[src/rtl/bch31_chien_locator_if.sv]
// bch31_chien_locator_if: syndrome-in / error-mask-out handshake bundle.
// Revision 1.0
`default_nettype none
`timescale 1ns/1ps

interface bch31_chien_locator_if;
  logic        in_valid;
  logic        in_ready;
  logic [4:0]  S1;
  logic [4:0]  S2;
  logic [4:0]  S3;
  logic [4:0]  S4;
  logic        out_valid;
  logic        out_ready;
  logic [30:0] err_mask;
  logic [1:0]  err_count;
  logic        uncorrectable;

  modport master (
    output in_valid, S1, S2, S3, S4, out_ready,
    input  in_ready, out_valid, err_mask, err_count, uncorrectable
  );

  modport slave (
    input  in_valid, S1, S2, S3, S4, out_ready,
    output in_ready, out_valid, err_mask, err_count, uncorrectable
  );
endinterface

`default_nettype wire

[src/rtl/bch31_chien_locator.sv]
// bch31_chien_locator: BCH(31,21) t=2 Peterson solve + 31-step Chien search.
// Revision 1.0
`default_nettype none
`timescale 1ns/1ps

module bch31_chien_locator #(
  parameter logic [5:0] PRIM_POLY = 6'b100101,
  parameter int         N         = 31
) (
  input  wire logic               clk,
  input  wire logic               rst_n,
  bch31_chien_locator_if.slave    bus
);

  function automatic logic [4:0] gf_mul(input logic [4:0] a, input logic [4:0] b);
    logic [4:0] acc;
    logic [4:0] x;
    acc = '0;
    x   = a;
    for (int i = 0; i < 5; i++) begin
      if (b[i]) acc = acc ^ x;
      x = {x[3:0], 1'b0} ^ (x[4] ? PRIM_POLY[4:0] : 5'd0);
    end
    return acc;
  endfunction

  // a^-1 = a^30 = a^2 * a^4 * a^8 * a^16; yields 0 for a == 0.
  function automatic logic [4:0] gf_inv(input logic [4:0] a);
    logic [4:0] a2, a4, a8, a16;
    a2  = gf_mul(a, a);
    a4  = gf_mul(a2, a2);
    a8  = gf_mul(a4, a4);
    a16 = gf_mul(a8, a8);
    return gf_mul(gf_mul(a2, a4), gf_mul(a8, a16));
  endfunction

  localparam logic [4:0] c_alpha_m1 = gf_inv(5'b00010);
  localparam logic [4:0] c_alpha_m2 = gf_mul(c_alpha_m1, c_alpha_m1);
  localparam logic [4:0] c_last_j   = 5'(N - 1);

  typedef enum logic [1:0] {
    ST_IDLE   = 2'd0,
    ST_SOLVE  = 2'd1,
    ST_SEARCH = 2'd2,
    ST_DONE   = 2'd3
  } state_t;

  state_t      r_state;
  state_t      w_next_state;

  logic [4:0]  r_s1, r_s2, r_s3, r_s4;
  logic [4:0]  r_r1, r_r2;
  logic [4:0]  r_j;
  logic [1:0]  r_cnt;
  logic [1:0]  r_expected;
  logic        r_fail;
  logic [30:0] r_mask;
  logic        r_out_valid;
  logic [30:0] r_err_mask;
  logic [1:0]  r_err_count;
  logic        r_unc;

  logic        w_in_ready;
  logic [4:0]  w_s1_sq, w_s2_sq;
  logic        w_syn_bad;
  logic [4:0]  w_sigma1, w_sigma2, w_sigma2_raw;
  logic [1:0]  w_expected;
  logic        w_fail;
  logic        w_root;
  logic        w_unc;

  assign bus.in_ready      = w_in_ready;
  assign bus.out_valid     = r_out_valid;
  assign bus.err_mask      = r_err_mask;
  assign bus.err_count     = r_err_count;
  assign bus.uncorrectable = r_unc;

  always_ff @(posedge clk or negedge rst_n) begin
    if (!rst_n) r_state <= ST_IDLE;
    else        r_state <= w_next_state;
  end

  always_comb begin
    w_next_state = r_state;
    w_in_ready   = 1'b0;
    case (r_state)
      ST_IDLE: begin
        w_in_ready = 1'b1;
        if (bus.in_valid) w_next_state = ST_SOLVE;
      end
      ST_SOLVE:  w_next_state = ST_SEARCH;
      ST_SEARCH: if (r_j == c_last_j) w_next_state = ST_DONE;
      ST_DONE:   if (r_out_valid && bus.out_ready) w_next_state = ST_IDLE;
      default:   w_next_state = ST_IDLE;
    endcase
  end

  // Peterson direct solution for t=2 on the captured syndromes.
  always_comb begin
    w_s1_sq      = gf_mul(r_s1, r_s1);
    w_s2_sq      = gf_mul(r_s2, r_s2);
    w_syn_bad    = (r_s2 != w_s1_sq) || (r_s4 != w_s2_sq);
    w_sigma2_raw = gf_mul(r_s3, gf_inv(r_s1)) ^ w_s1_sq;
    w_sigma1     = '0;
    w_sigma2     = '0;
    w_expected   = 2'd0;
    w_fail       = (r_s3 != 5'd0) || w_syn_bad;
    if (r_s1 != 5'd0) begin
      w_sigma1   = r_s1;
      w_sigma2   = w_sigma2_raw;
      w_expected = (w_sigma2_raw == 5'd0) ? 2'd1 : 2'd2;
      w_fail     = w_syn_bad;
    end
  end

  assign w_root = ((5'd1 ^ r_r1 ^ r_r2) == 5'd0);
  assign w_unc  = r_fail || (r_cnt != r_expected);

  always_ff @(posedge clk or negedge rst_n) begin
    if (!rst_n) begin
      r_s1        <= '0;
      r_s2        <= '0;
      r_s3        <= '0;
      r_s4        <= '0;
      r_r1        <= '0;
      r_r2        <= '0;
      r_j         <= '0;
      r_cnt       <= '0;
      r_expected  <= '0;
      r_fail      <= 1'b0;
      r_mask      <= '0;
      r_out_valid <= 1'b0;
      r_err_mask  <= '0;
      r_err_count <= '0;
      r_unc       <= 1'b0;
    end else begin
      case (r_state)
        ST_IDLE: begin
          if (bus.in_valid) begin
            r_s1 <= bus.S1;
            r_s2 <= bus.S2;
            r_s3 <= bus.S3;
            r_s4 <= bus.S4;
          end
        end
        ST_SOLVE: begin
          r_r1       <= w_sigma1;
          r_r2       <= w_sigma2;
          r_j        <= '0;
          r_cnt      <= '0;
          r_mask     <= '0;
          r_expected <= w_expected;
          r_fail     <= w_fail;
        end
        ST_SEARCH: begin
          // r1/r2 track sigma1*alpha^-j and sigma2*alpha^-2j.
          if (w_root) begin
            r_mask <= r_mask | (31'd1 << r_j);
            if (r_cnt != 2'd3) r_cnt <= r_cnt + 2'd1;
          end
          r_r1 <= gf_mul(r_r1, c_alpha_m1);
          r_r2 <= gf_mul(r_r2, c_alpha_m2);
          r_j  <= r_j + 5'd1;
        end
        ST_DONE: begin
          if (!r_out_valid) begin
            r_out_valid <= 1'b1;
            r_unc       <= w_unc;
            r_err_mask  <= w_unc ? 31'd0 : r_mask;
            r_err_count <= w_unc ? 2'd0 : r_cnt;
          end else if (bus.out_ready) begin
            r_out_valid <= 1'b0;
          end
        end
        default: ;
      endcase
    end
  end

endmodule

`default_nettype wire

[src/flat_wrapper.sv]
// flat-port wrapper written by rule: the top's interface ports become plain ports
module bch31_chien_locator_flat 
#(
  parameter logic [5:0] PRIM_POLY = 6'b100101,
  parameter int         N         = 31
)
  (clk, rst_n, bus_in_valid, bus_S1, bus_S2, bus_S3, bus_S4, bus_out_ready, bus_in_ready, bus_out_valid, bus_err_mask, bus_err_count, bus_uncorrectable);
  bch31_chien_locator_if bus_i ();
  input  wire logic clk;
  input  wire logic rst_n;
  input wire logic [$bits(bus_i.in_valid)-1:0] bus_in_valid;
  input wire logic [$bits(bus_i.S1)-1:0] bus_S1;
  input wire logic [$bits(bus_i.S2)-1:0] bus_S2;
  input wire logic [$bits(bus_i.S3)-1:0] bus_S3;
  input wire logic [$bits(bus_i.S4)-1:0] bus_S4;
  input wire logic [$bits(bus_i.out_ready)-1:0] bus_out_ready;
  output wire logic [$bits(bus_i.in_ready)-1:0] bus_in_ready;
  output wire logic [$bits(bus_i.out_valid)-1:0] bus_out_valid;
  output wire logic [$bits(bus_i.err_mask)-1:0] bus_err_mask;
  output wire logic [$bits(bus_i.err_count)-1:0] bus_err_count;
  output wire logic [$bits(bus_i.uncorrectable)-1:0] bus_uncorrectable;
  assign bus_i.in_valid = bus_in_valid;
  assign bus_i.S1 = bus_S1;
  assign bus_i.S2 = bus_S2;
  assign bus_i.S3 = bus_S3;
  assign bus_i.S4 = bus_S4;
  assign bus_i.out_ready = bus_out_ready;
  assign bus_in_ready = bus_i.in_ready;
  assign bus_out_valid = bus_i.out_valid;
  assign bus_err_mask = bus_i.err_mask;
  assign bus_err_count = bus_i.err_count;
  assign bus_uncorrectable = bus_i.uncorrectable;
  bch31_chien_locator #(.PRIM_POLY(PRIM_POLY), .N(N)) u_core (.clk(clk), .rst_n(rst_n), .bus(bus_i));
endmodule
[config.mk]
export PLATFORM = asap7
export DESIGN_NAME = bch31_chien_locator_flat
export DESIGN_NICKNAME = d
export VERILOG_FILES = /design/src/rtl/bch31_chien_locator_if.sv /design/src/rtl/bch31_chien_locator.sv /design/src/flat_wrapper.sv
export SDC_FILE = /design/constraint.sdc
export NUM_CORES = 1
export LEC_CHECK = 0
export ABC_AREA = 1
export BUFFER_PORTS_ARGS = -buffer_cell BUFx2_ASAP7_75t_R
export CAP_MARGIN = 40
export CORE_MARGIN = 2
export CORE_UTILIZATION = 35
export CORNER = TC
export DETAILED_ROUTE_END_ITERATION = 8
export PLACE_DENSITY = 0.61
export SYNTH_ARGS = -nofsm -noshare
export SYNTH_HDL_FRONTEND = slang
export SYNTH_SLANG_ARGS = --single-unit
[constraint.sdc]
# times in ps, capacitances in fF
create_clock -name clk -period 698 [get_ports clk]
set_input_delay 139.6 -clock clk [delete_from_list [all_inputs] [get_ports clk]]
set_output_delay 139.6 -clock clk [all_outputs]
set_load 3 [all_outputs]
[asap7_excerpts/config.mk]
# From asap7/config.mk (excerpt)
# The design's config.mk overrides what is set with ?=.
export DONT_USE_CELLS          = *x1p*_ASAP7* *xp*_ASAP7*
export DONT_USE_CELLS          += SDF* ICG*
export MIN_ROUTING_LAYER       ?= M2
export MIN_CLK_ROUTING_LAYER   ?= M4
export MAX_ROUTING_LAYER       ?= M7
[asap7_excerpts/tech.lef]
# From asap7/lef/asap7_tech_1x_201209.lef (excerpt)
LAYER M1
  TYPE ROUTING ;
  DIRECTION VERTICAL ;
  PITCH 0.036 ;
  WIDTH 0.018 ;
END M1
LAYER M2
  TYPE ROUTING ;
  DIRECTION HORIZONTAL ;
  WIDTH 0.018 ;
  PITCH 0.045 0.036 ;
END M2
LAYER M3
  TYPE ROUTING ;
  DIRECTION VERTICAL ;
  PITCH 0.036 ;
  WIDTH 0.018 ;
END M3
LAYER M4
  TYPE ROUTING ;
  DIRECTION HORIZONTAL ;
  PITCH 0.048 ;
  WIDTH 0.024 ;
END M4
LAYER M5
  TYPE ROUTING ;
  DIRECTION VERTICAL ;
  PITCH 0.048 ;
  WIDTH 0.024 ;
END M5
LAYER M6
  TYPE ROUTING ;
  DIRECTION HORIZONTAL ;
  PITCH 0.064 ;
  WIDTH 0.032 ;
END M6
LAYER M7
  TYPE ROUTING ;
  DIRECTION VERTICAL ;
  PITCH 0.064 ;
  WIDTH 0.032 ;
  TYPE ROUTING ;
  DIRECTION VERTICAL ;
END M7
# From asap7/lef/asap7sc7p5t_28_R_1x_220121a.lef (excerpt)
SITE asap7sc7p5t
  CLASS CORE ;
  SIZE 0.054 BY 0.270 ;
END asap7sc7p5t
[asap7_excerpts/setRC.tcl]
# From asap7/setRC.tcl (excerpt)
# Resistance in kohm and capacitance in fF, per um of wire. Final timing uses extracted values instead.
set_layer_rc -layer M2 -resistance 4.62311E-02 -capacitance 1.84542E-01
set_layer_rc -layer M3 -resistance 3.63251E-02 -capacitance 1.53955E-01
set_layer_rc -layer M4 -resistance 2.03083E-02 -capacitance 1.89434E-01
set_layer_rc -layer M5 -resistance 1.93005E-02 -capacitance 1.71593E-01
set_layer_rc -layer M6 -resistance 1.18619E-02 -capacitance 1.76146E-01
set_layer_rc -layer M7 -resistance 1.25311E-02 -capacitance 1.47030E-01
set_wire_rc -signal -resistance 3.23151E-02 -capacitance 1.73323E-01
set_wire_rc -clock -resistance 5.13971E-02 -capacitance 1.44549E-01
[asap7_excerpts/cells.lib]
/* An excerpt, not the whole library; the values are those that the flow read. Cells: for some kinds
   of gate, the type with the most instances after synthesis. It also covers part of the worst setup
   path after layout. Some of that path's arcs have their delay table, in full. Where several tables
   fit an arc's edges, the slowest sets its delay; tables that set no delay on this path are left
   out. Further tables are examples, with their first few index points only. All files have the
   units and conditions of the first. Everything else is left out. */
/* asap7/lib/NLDM/asap7sc7p5t_AO_RVT_TT_nldm_211120.lib.gz */
library (asap7sc7p5t_AO_RVT_TT_nldm_211120) {
  delay_model : table_lookup;
  capacitive_load_unit (1,ff);
  leakage_power_unit : "1pW";
  time_unit : "1ps";
  voltage_unit : "1V";
  input_threshold_pct_fall : 50;
  input_threshold_pct_rise : 50;
  nom_temperature : 25;
  nom_voltage : 0.7;
  output_threshold_pct_fall : 50;
  output_threshold_pct_rise : 50;
  slew_lower_threshold_pct_fall : 10;
  slew_lower_threshold_pct_rise : 10;
  slew_upper_threshold_pct_fall : 90;
  slew_upper_threshold_pct_rise : 90;
  operating_conditions (PVT_0P7V_25C) {
    process : 1;
    temperature : 25;
    voltage : 0.7;
  }
  lu_table_template (delay_template_7x7_x1) {
    variable_1 : input_net_transition;
    variable_2 : total_output_net_capacitance;
  }
  cell (AOI21x1_ASAP7_75t_R) {
    area : 0.11664;
    pin (Y) {
      direction : output;
      function : "(!A1 * !B) + (!A2 * !B)";
      timing () {
        related_pin : "B";
        timing_sense : negative_unate;
        timing_type : combinational;
        when : "(A1 * !A2)";
        cell_fall (delay_template_7x7_x1) {
          index_1 ("5, 10, 20, 40, 80, 160, 320");
          index_2 ("0.36, 0.72, 1.44, 2.88, 5.76, 11.52, 23.04");
          values ( \
            "5.66255, 6.61559, 8.50153, 12.1318, 19.261, 33.4237, 61.4772", \
            "7.20458, 8.33107, 10.2108, 13.9394, 21.1245, 35.29, 63.1798", \
            "9.29622, 10.8268, 13.32, 17.3159, 24.5138, 38.6495, 66.651", \
            "12.1319, 14.1958, 17.6991, 23.159, 31.7754, 45.9512, 73.7929", \
            "15.9794, 18.7919, 23.5678, 31.1132, 42.687, 60.04, 88.3349", \
            "21.3126, 25.0905, 31.4873, 41.7535, 57.5629, 81.4215, 116.768", \
            "28.3117, 33.3363, 41.7719, 55.6859, 77.2908, 110.072, 158.361" \
          );
        }
      }
    }
    pin (A1) {
      direction : input;
      capacitance : 1.11252;
    }
    pin (A2) {
      direction : input;
      capacitance : 0.963289;
    }
    pin (B) {
      direction : input;
      capacitance : 1.13437;
    }
  }
}
/* asap7/lib/NLDM/asap7sc7p5t_INVBUF_RVT_TT_nldm_220122.lib.gz */
library (asap7sc7p5t_INVBUF_RVT_TT_nldm_211120) {
  lu_table_template (delay_template_7x7_x1) {
    variable_1 : input_net_transition;
    variable_2 : total_output_net_capacitance;
  }
  cell (INVx1_ASAP7_75t_R) {
    area : 0.04374;
    leakage_power () {
      value : 51.1588;
    }
    pin (Y) {
      direction : output;
      function : "!A";
      timing () {
        related_pin : "A";
        timing_sense : negative_unate;
        timing_type : combinational;
        cell_rise (delay_template_7x7_x1) {
          index_1 ("5, 10, 20, 40, 80, 160, 320");
          index_2 ("0.72, 1.44, 2.88, 5.76, 11.52, 23.04, 46.08");
          values ( \
            "6.90715, 9.84125, 15.5755, 26.9756, 49.6911, 95.0852, 185.841", \
            "8.69936, 11.6159, 17.3129, 28.738, 51.4415, 96.774, 187.526", \
            "11.5932, 15.2686, 21.1646, 32.4575, 55.0418, 100.506, 191.151", \
            "15.6899, 20.6986, 28.2361, 39.9619, 62.513, 107.798, 198.791", \
            "21.0838, 28.1233, 38.7407, 54.3196, 77.9532, 123.03, 213.516", \
            "28.5652, 38.3047, 53.061, 74.7708, 106.1, 154.007, 243.749", \
            "38.8422, 52.0426, 72.259, 102.852, 146.785, 210.057, 305.864" \
          );
        }
      }
    }
    pin (A) {
      direction : input;
      capacitance : 0.619928;
    }
  }
}
/* asap7/lib/NLDM/asap7sc7p5t_SEQ_RVT_TT_nldm_220123.lib */
library (asap7sc7p5t_SEQ_RVT_TT_nldm_220123) {
  power_lut_template (passive_power_template_7x1) {
    variable_1 : input_transition_time;
  }
  cell (DFFASRHQNx1_ASAP7_75t_R) {
    area : 0.37908;
    leakage_power () {
      value : 288.555;
    }
    pin (QN) {
      direction : output;
      function : "IQN";
    }
    pin (CLK) {
      direction : input;
      capacitance : 0.462899;
      internal_power () {
        when : "(!D * !RESETN * !SETN * !QN)";
        rise_power (passive_power_template_7x1) {
          index_1 ("5, 10");
          values ( \
            "0.267014, 0.264108" \
          );
        }
      }
    }
    pin (D) {
      direction : input;
      capacitance : 0.561679;
    }
    pin (RESETN) {
      direction : input;
      capacitance : 0.73979;
    }
    pin (SETN) {
      direction : input;
      capacitance : 1.07945;
    }
    ff (IQN,IQNN) {
      clear : "!SETN";
      clocked_on : "CLK";
      next_state : "!D";
      preset : "!RESETN";
    }
  }
}
/* asap7/lib/NLDM/asap7sc7p5t_SIMPLE_RVT_TT_nldm_211120.lib.gz */
library (asap7sc7p5t_SIMPLE_RVT_TT_nldm_211120) {
  lu_table_template (delay_template_7x7_x1) {
    variable_1 : input_net_transition;
    variable_2 : total_output_net_capacitance;
  }
  power_lut_template (power_template_7x7_x1) {
    variable_1 : input_transition_time;
    variable_2 : total_output_net_capacitance;
  }
  cell (NAND2x2_ASAP7_75t_R) {
    area : 0.1458;
    pin (Y) {
      direction : output;
      function : "(!A) + (!B)";
      timing () {
        related_pin : "B";
        timing_sense : negative_unate;
        timing_type : combinational;
        cell_fall (delay_template_7x7_x1) {
          index_1 ("5, 10, 20, 40, 80, 160, 320");
          index_2 ("1.44, 2.88, 5.76, 11.52, 23.04, 46.08, 92.16");
          values ( \
            "6.6907, 8.81824, 12.998, 21.2762, 37.8452, 70.8431, 136.907", \
            "8.28015, 10.4692, 14.6821, 22.9604, 39.4887, 72.4821, 138.552", \
            "10.3667, 13.2746, 17.8812, 26.0806, 42.7069, 75.7396, 141.691", \
            "13.0418, 17.0663, 23.338, 32.9277, 49.4609, 82.2981, 148.243", \
            "16.1875, 21.5632, 30.1308, 43.3229, 62.8955, 95.7651, 161.889", \
            "19.5109, 26.8865, 38.7054, 56.6255, 83.0097, 122.877, 189.065", \
            "21.7025, 32.0302, 47.9906, 72.6383, 109.152, 162.403, 242.43" \
          );
        }
      }
    }
    pin (A) {
      direction : input;
      capacitance : 1.92205;
    }
    pin (B) {
      direction : input;
      capacitance : 2.03952;
    }
  }
  cell (NOR2x1_ASAP7_75t_R) {
    area : 0.08748;
    leakage_power () {
      value : 82.0628;
    }
    pin (Y) {
      direction : output;
      function : "(!A * !B)";
      internal_power () {
        related_pin : "B";
        rise_power (power_template_7x7_x1) {
          index_1 ("5, 10");
          index_2 ("0.72, 1.44, 2.88");
          values ( \
            "0.228081, 0.232551, 0.235763", \
            "0.22085, 0.227728, 0.229636" \
          );
        }
      }
    }
    pin (A) {
      direction : input;
      capacitance : 1.00136;
    }
    pin (B) {
      direction : input;
      capacitance : 1.01718;
    }
  }
}
Cells and area after synthesis, for the excerpt's cell types --
Instances and area:
- INVx1 | count 139, total area 6.080 um^2
- DFFASRHQNx1 | count 108, total area 40.941 um^2
- NOR2x1 | count 81, total area 7.086 um^2
- AOI21x1 | count 44, total area 5.132 um^2
- NAND2x2 | count 2, total area 0.292 um^2
- types not in the excerpt (31) | count 443, total area 50.155 um^2
- total | count 817, total area 109.685 um^2

Cell delays on the worst setup path of the routed design --
Extracted parasitics: loads include the wires, and delays are computed at the effective capacitance, not at the whole load.
Launch: path type register to register, launch clock arrival 69.7 ps
Arcs:
- DFFASRHQNx1 | arc CLK->QN, edge in and out rise->rise, wire delay to the input 0.0 ps, input transition 32.9 ps, load 6.11 fF, cell delay 89.1 ps
- BUFx3 | arc A->Y, edge in and out rise->rise, wire delay to the input 0.4 ps, input transition 67.6 ps, load 14.58 fF, cell delay 47.8 ps
- XNOR2x2 | arc B->Y, edge in and out rise->fall, wire delay to the input 1.7 ps, input transition 51.0 ps, load 5.12 fF, cell delay 51.7 ps
- INVx1 | arc A->Y, edge in and out fall->rise, wire delay to the input 0.7 ps, input transition 26.1 ps, load 6.13 fF, cell delay 35.4 ps
- XOR2x2 | arc B->Y, edge in and out rise->fall, wire delay to the input 1.2 ps, input transition 60.3 ps, load 3.14 fF, cell delay 38.9 ps
- XOR2x2 | arc B->Y, edge in and out fall->rise, wire delay to the input 0.1 ps, input transition 18.7 ps, load 3.49 fF, cell delay 42.2 ps
- XOR2x2 | arc A->Y, edge in and out rise->fall, wire delay to the input 0.6 ps, input transition 21.9 ps, load 2.34 fF, cell delay 32.7 ps
- NAND3x1 | arc A->Y, edge in and out fall->rise, wire delay to the input 0.2 ps, input transition 15.3 ps, load 3.09 fF, cell delay 23.0 ps
- NAND2x2 | arc B->Y, edge in and out rise->fall, wire delay to the input 0.5 ps, input transition 41.3 ps, load 2.63 fF, cell delay 16.5 ps
- XOR2x1 | arc A->Y, edge in and out fall->fall, wire delay to the input 0.1 ps, input transition 19.1 ps, load 2.02 fF, cell delay 29.7 ps
- XOR2x2 | arc A->Y, edge in and out fall->rise, wire delay to the input 0.1 ps, input transition 26.7 ps, load 4.97 fF, cell delay 47.0 ps
- NAND2x1 | arc B->Y, edge in and out rise->fall, wire delay to the input 0.7 ps, input transition 28.6 ps, load 1.87 fF, cell delay 16.3 ps
- INVx1 | arc A->Y, edge in and out fall->rise, wire delay to the input 0.1 ps, input transition 19.7 ps, load 1.27 fF, cell delay 14.2 ps
- AOI21x1 | arc B->Y, edge in and out rise->fall, wire delay to the input 0.1 ps, input transition 16.4 ps, load 1.27 fF, cell delay 11.6 ps
- NOR2x1 | arc B->Y, edge in and out fall->rise, wire delay to the input 0.2 ps, input transition 16.6 ps, load 2.15 fF, cell delay 17.5 ps
- XNOR2x2 | arc B->Y, edge in and out rise->fall, wire delay to the input 0.3 ps, input transition 24.6 ps, load 1.78 fF, cell delay 40.0 ps
- NOR2x1 | arc A->Y, edge in and out fall->rise, wire delay to the input 0.1 ps, input transition 13.2 ps, load 1.40 fF, cell delay 14.6 ps
- NAND3x1 | arc B->Y, edge in and out rise->fall, wire delay to the input 0.2 ps, input transition 17.6 ps, load 1.30 fF, cell delay 13.0 ps
- OAI21x1 | arc A2->Y, edge in and out fall->rise, wire delay to the input 0.2 ps, input transition 15.5 ps, load 0.85 fF, cell delay 13.5 ps
At the end point: data arrival time 671.9 ps, required time 750.4 ps, slack 78.5 ps

==> metrics.yaml <==
status:
  status: "completed"
route:
  drc: 0
  first_iter_violations: 151
  wl_m3_um: 1050
  top_layer: "M5"
  wl_m4_um: 149
  drt-pass1-iter-count: 4
  viasPerCell: 6.61
  wire_per_inst_um: 1.93
  wl_um: 2120
  antenna_left: 0
  vias: 7276
  wl_m2_um: 887
floorplanning:
  start_util: 0.361
  num_io_pins: 60
  coreArea_um2: 304
  num_rows: 64
  die_h_um: 21.7
  dieArea_um2: 471
  die-width_um: 21.7
placed_design:
  place_congestion: 0.538
  place_hpwl_um: 1680
  port_buffers: 59
critical_path:
  crit_fanout: 13
  arrival_ps: 672
  cp-start-kind: "flop"
  timing.reg2reg.setup_slack_ps: 78
  critPathRequiredTime_ps: 750
  cp-end-kind: "flop"
  path_class: "reg -> reg"
job:
  cap_viol_max_count: 0
layout:
  area_delta_synth_final_pct: 11.8
  drive_gt1_frac: 0.220
  mostFrequentLayoutCells: "INVx1, DFFASRHQNx1, TIEHIx1, NOR2x1"
  finalCoreUtilization: 0.403
  finalNetCount: 991
  num_antenna_cells: 0
  layout_commonest_cell: "INVx1"
synthesis:
  synth_xor_area_frac: 0.125
  synth_comb_area_leader: "compound AO/OA/AOI/OAI gates"
  synthAdderAreaFrac: 0
  yosys_warnings: 1
  yosys.cell_types.count: 36
  syn-instance-count: 817
  ys_seq_area_frac: 0.373
  ys.flop_type: "DFFASRHQNx1"
  synth_compound_area_frac: 0.221
  synth_seq_cells: 108
  synthSimpleGateAreaFrac: 0.199
  netlist_area_um2: 110
  synthArstFlopShare: 1.00
  synth.avg_cell_area_um2: 0.134
cts:
  path_clk_slew_ps: 33
  cts_buffers: 9
  clk_path_buf_depth: 2
  htreeDepth: 3
  post_cts_resized: 0
  cts_tree: "built"
  postCtsSetupBuffers: 0
  cts_sinks: 108
  cts_root_buf: "BUFx4"
  ctsHoldBuffers: 0
  clk_latency_ps: 71
global_routing:
  gr-total-overflow: 0
  gr-usage-all-layers: 0.0545
  grt_first_pass_wirelength_um: 3430
  grt_max_degree: 46
  grt_pass1_vias: 6614
sta:
  tightest_slew_ps: 199
  min_period_ps: 620
  setup_viol: 0
  relSlewSlack: 0.380
  skew_ps: 6.38
  timing.final.crit_share: 0.888
  drv_slew: 0
  hold_violations: 0
  rsz0062_at_grt: "false"
  tns_ps: 0
  max_freq_ghz: 1.61
min_path:
  holdCritPathClass: "reg -> reg"
==> metrics by stage <==
step,cell area [µm²],worst slack [ps],hold WS (ps),instances
3_5_place_dp,121,78.8,58.5,1084
6_report,123,78.5,56.9,1100
4_1_cts,123,78.3,57.4,1100
5_1_grt,123,52.5,60.1,1100
2_1_floorplan,114,136,56.0,924
3_3_place_gp,120,84.7,57.7,1083
==> layout make-up <==
| class | instances | area [µm²] |
|---|---|---|
| flip-flops and latches | 108 | 40.9 |
| fillers | 1530 | 182 |
| repair buffers | 68 | 5.45 |
| clock inverters | 6 | 0.889 |
| inverters | 141 | 6.20 |
| multi-input cells | 531 | 59.7 |
| tie cells | 108 | 4.72 |
| clock buffers | 10 | 0.991 |
| well taps | 128 | 3.73 |
==> cell families (layout without fill, tap and decap cells) <==
kind of cell              after synthesis  count (layout)
and+or+nand+nor                       231             231
other                                   1             108
DFF                                   108             108
buffers and inverters                 177             225
AOI/OAI and AO/OA                     215             215
xor gates and xnor gates               85              85
==> registers in the layout (all words and copies together), names as in the netlist <==
register / cells
u_core.bus.err_count: 2
u_core.bus.err_mask: 31
u_core.bus.out_valid: 1
u_core.bus.uncorrectable: 1
u_core.r_cnt: 2
u_core.r_expected: 2
u_core.r_fail: 1
u_core.r_j: 5
u_core.r_mask: 31
u_core.r_r1: 5
u_core.r_r2: 5
u_core.r_s1: 5
u_core.r_s2: 5
u_core.r_s3: 5
u_core.r_s4: 5
u_core.r_state: 2
==> per-layer routing <==
metal / vias up / global-route usage
M3: 327 / 0.110
M4: 37 / 0.0153
M6: 0 / 0
M5: 0 / 0.00913
M7: - / 0
M1: 2842 / -
M2: 4070 / 0.129
==> worst paths after layout <==
| kind | startpoint | endpoint | depth (start not counted) |
|---|---|---|---|
| min in group asynchronous | rst_n | u_core.bus.err_mask[5]$_DFFE_PN0P_ | 1 |
| setup reg to reg | u_core.r_s1[4]$_DFFE_PN0P_ | u_core.r_expected[0]$_DFFE_PN0P_ | 18 |
| hold reg to reg | u_core.bus.err_count[0]$_DFFE_PN0P_ | u_core.bus.err_count[0]$_DFFE_PN0P_ | 1 |
| setup / recovery | u_core.r_s1[4]$_DFFE_PN0P_ | u_core.r_expected[0]$_DFFE_PN0P_ | 18 |
| hold / removal | u_core.bus.err_count[0]$_DFFE_PN0P_ | u_core.bus.err_count[0]$_DFFE_PN0P_ | 1 |
| max in group asynchronous | rst_n | u_core.bus.err_mask[1]$_DFFE_PN0P_ | 2 |
==> critical path: stages, from the launching register on <==
cell,delay (ps)
DFFASRHQNx1,89
BUFx3,48
XNOR2x2,52
INVx1,35
XOR2x2,39
XOR2x2,42
XOR2x2,33
NAND3x1,23
NAND2x2,16
XOR2x1,30
XOR2x2,47
NAND2x1,16
INVx1,14
AOI21x1,12
NOR2x1,18
XNOR2x2,40
NOR2x1,15
NAND3x1,13
OAI21x1,14
==> synthesized netlist by cell type, types with 18 or more instances <==
cell type    count  area, µm²
OAI21x1         39       4.55
AND3x1          25       2.19
NAND2x1         64       5.60
AND2x2          23       2.01
NOR2x1          81       7.09
INVx1          139       6.08
XOR2x2          64       10.3
BUFx2           32       2.33
AO21x1          54       4.72
AOI21x1         44       5.13
XNOR2x2         18       2.89
DFFASRHQNx1    108       40.9
AO22x1          34       4.46
Power is left out: the tool's default activity adds up to more than one toggle a clock period on the data nets, which glitch-free logic cannot reach.
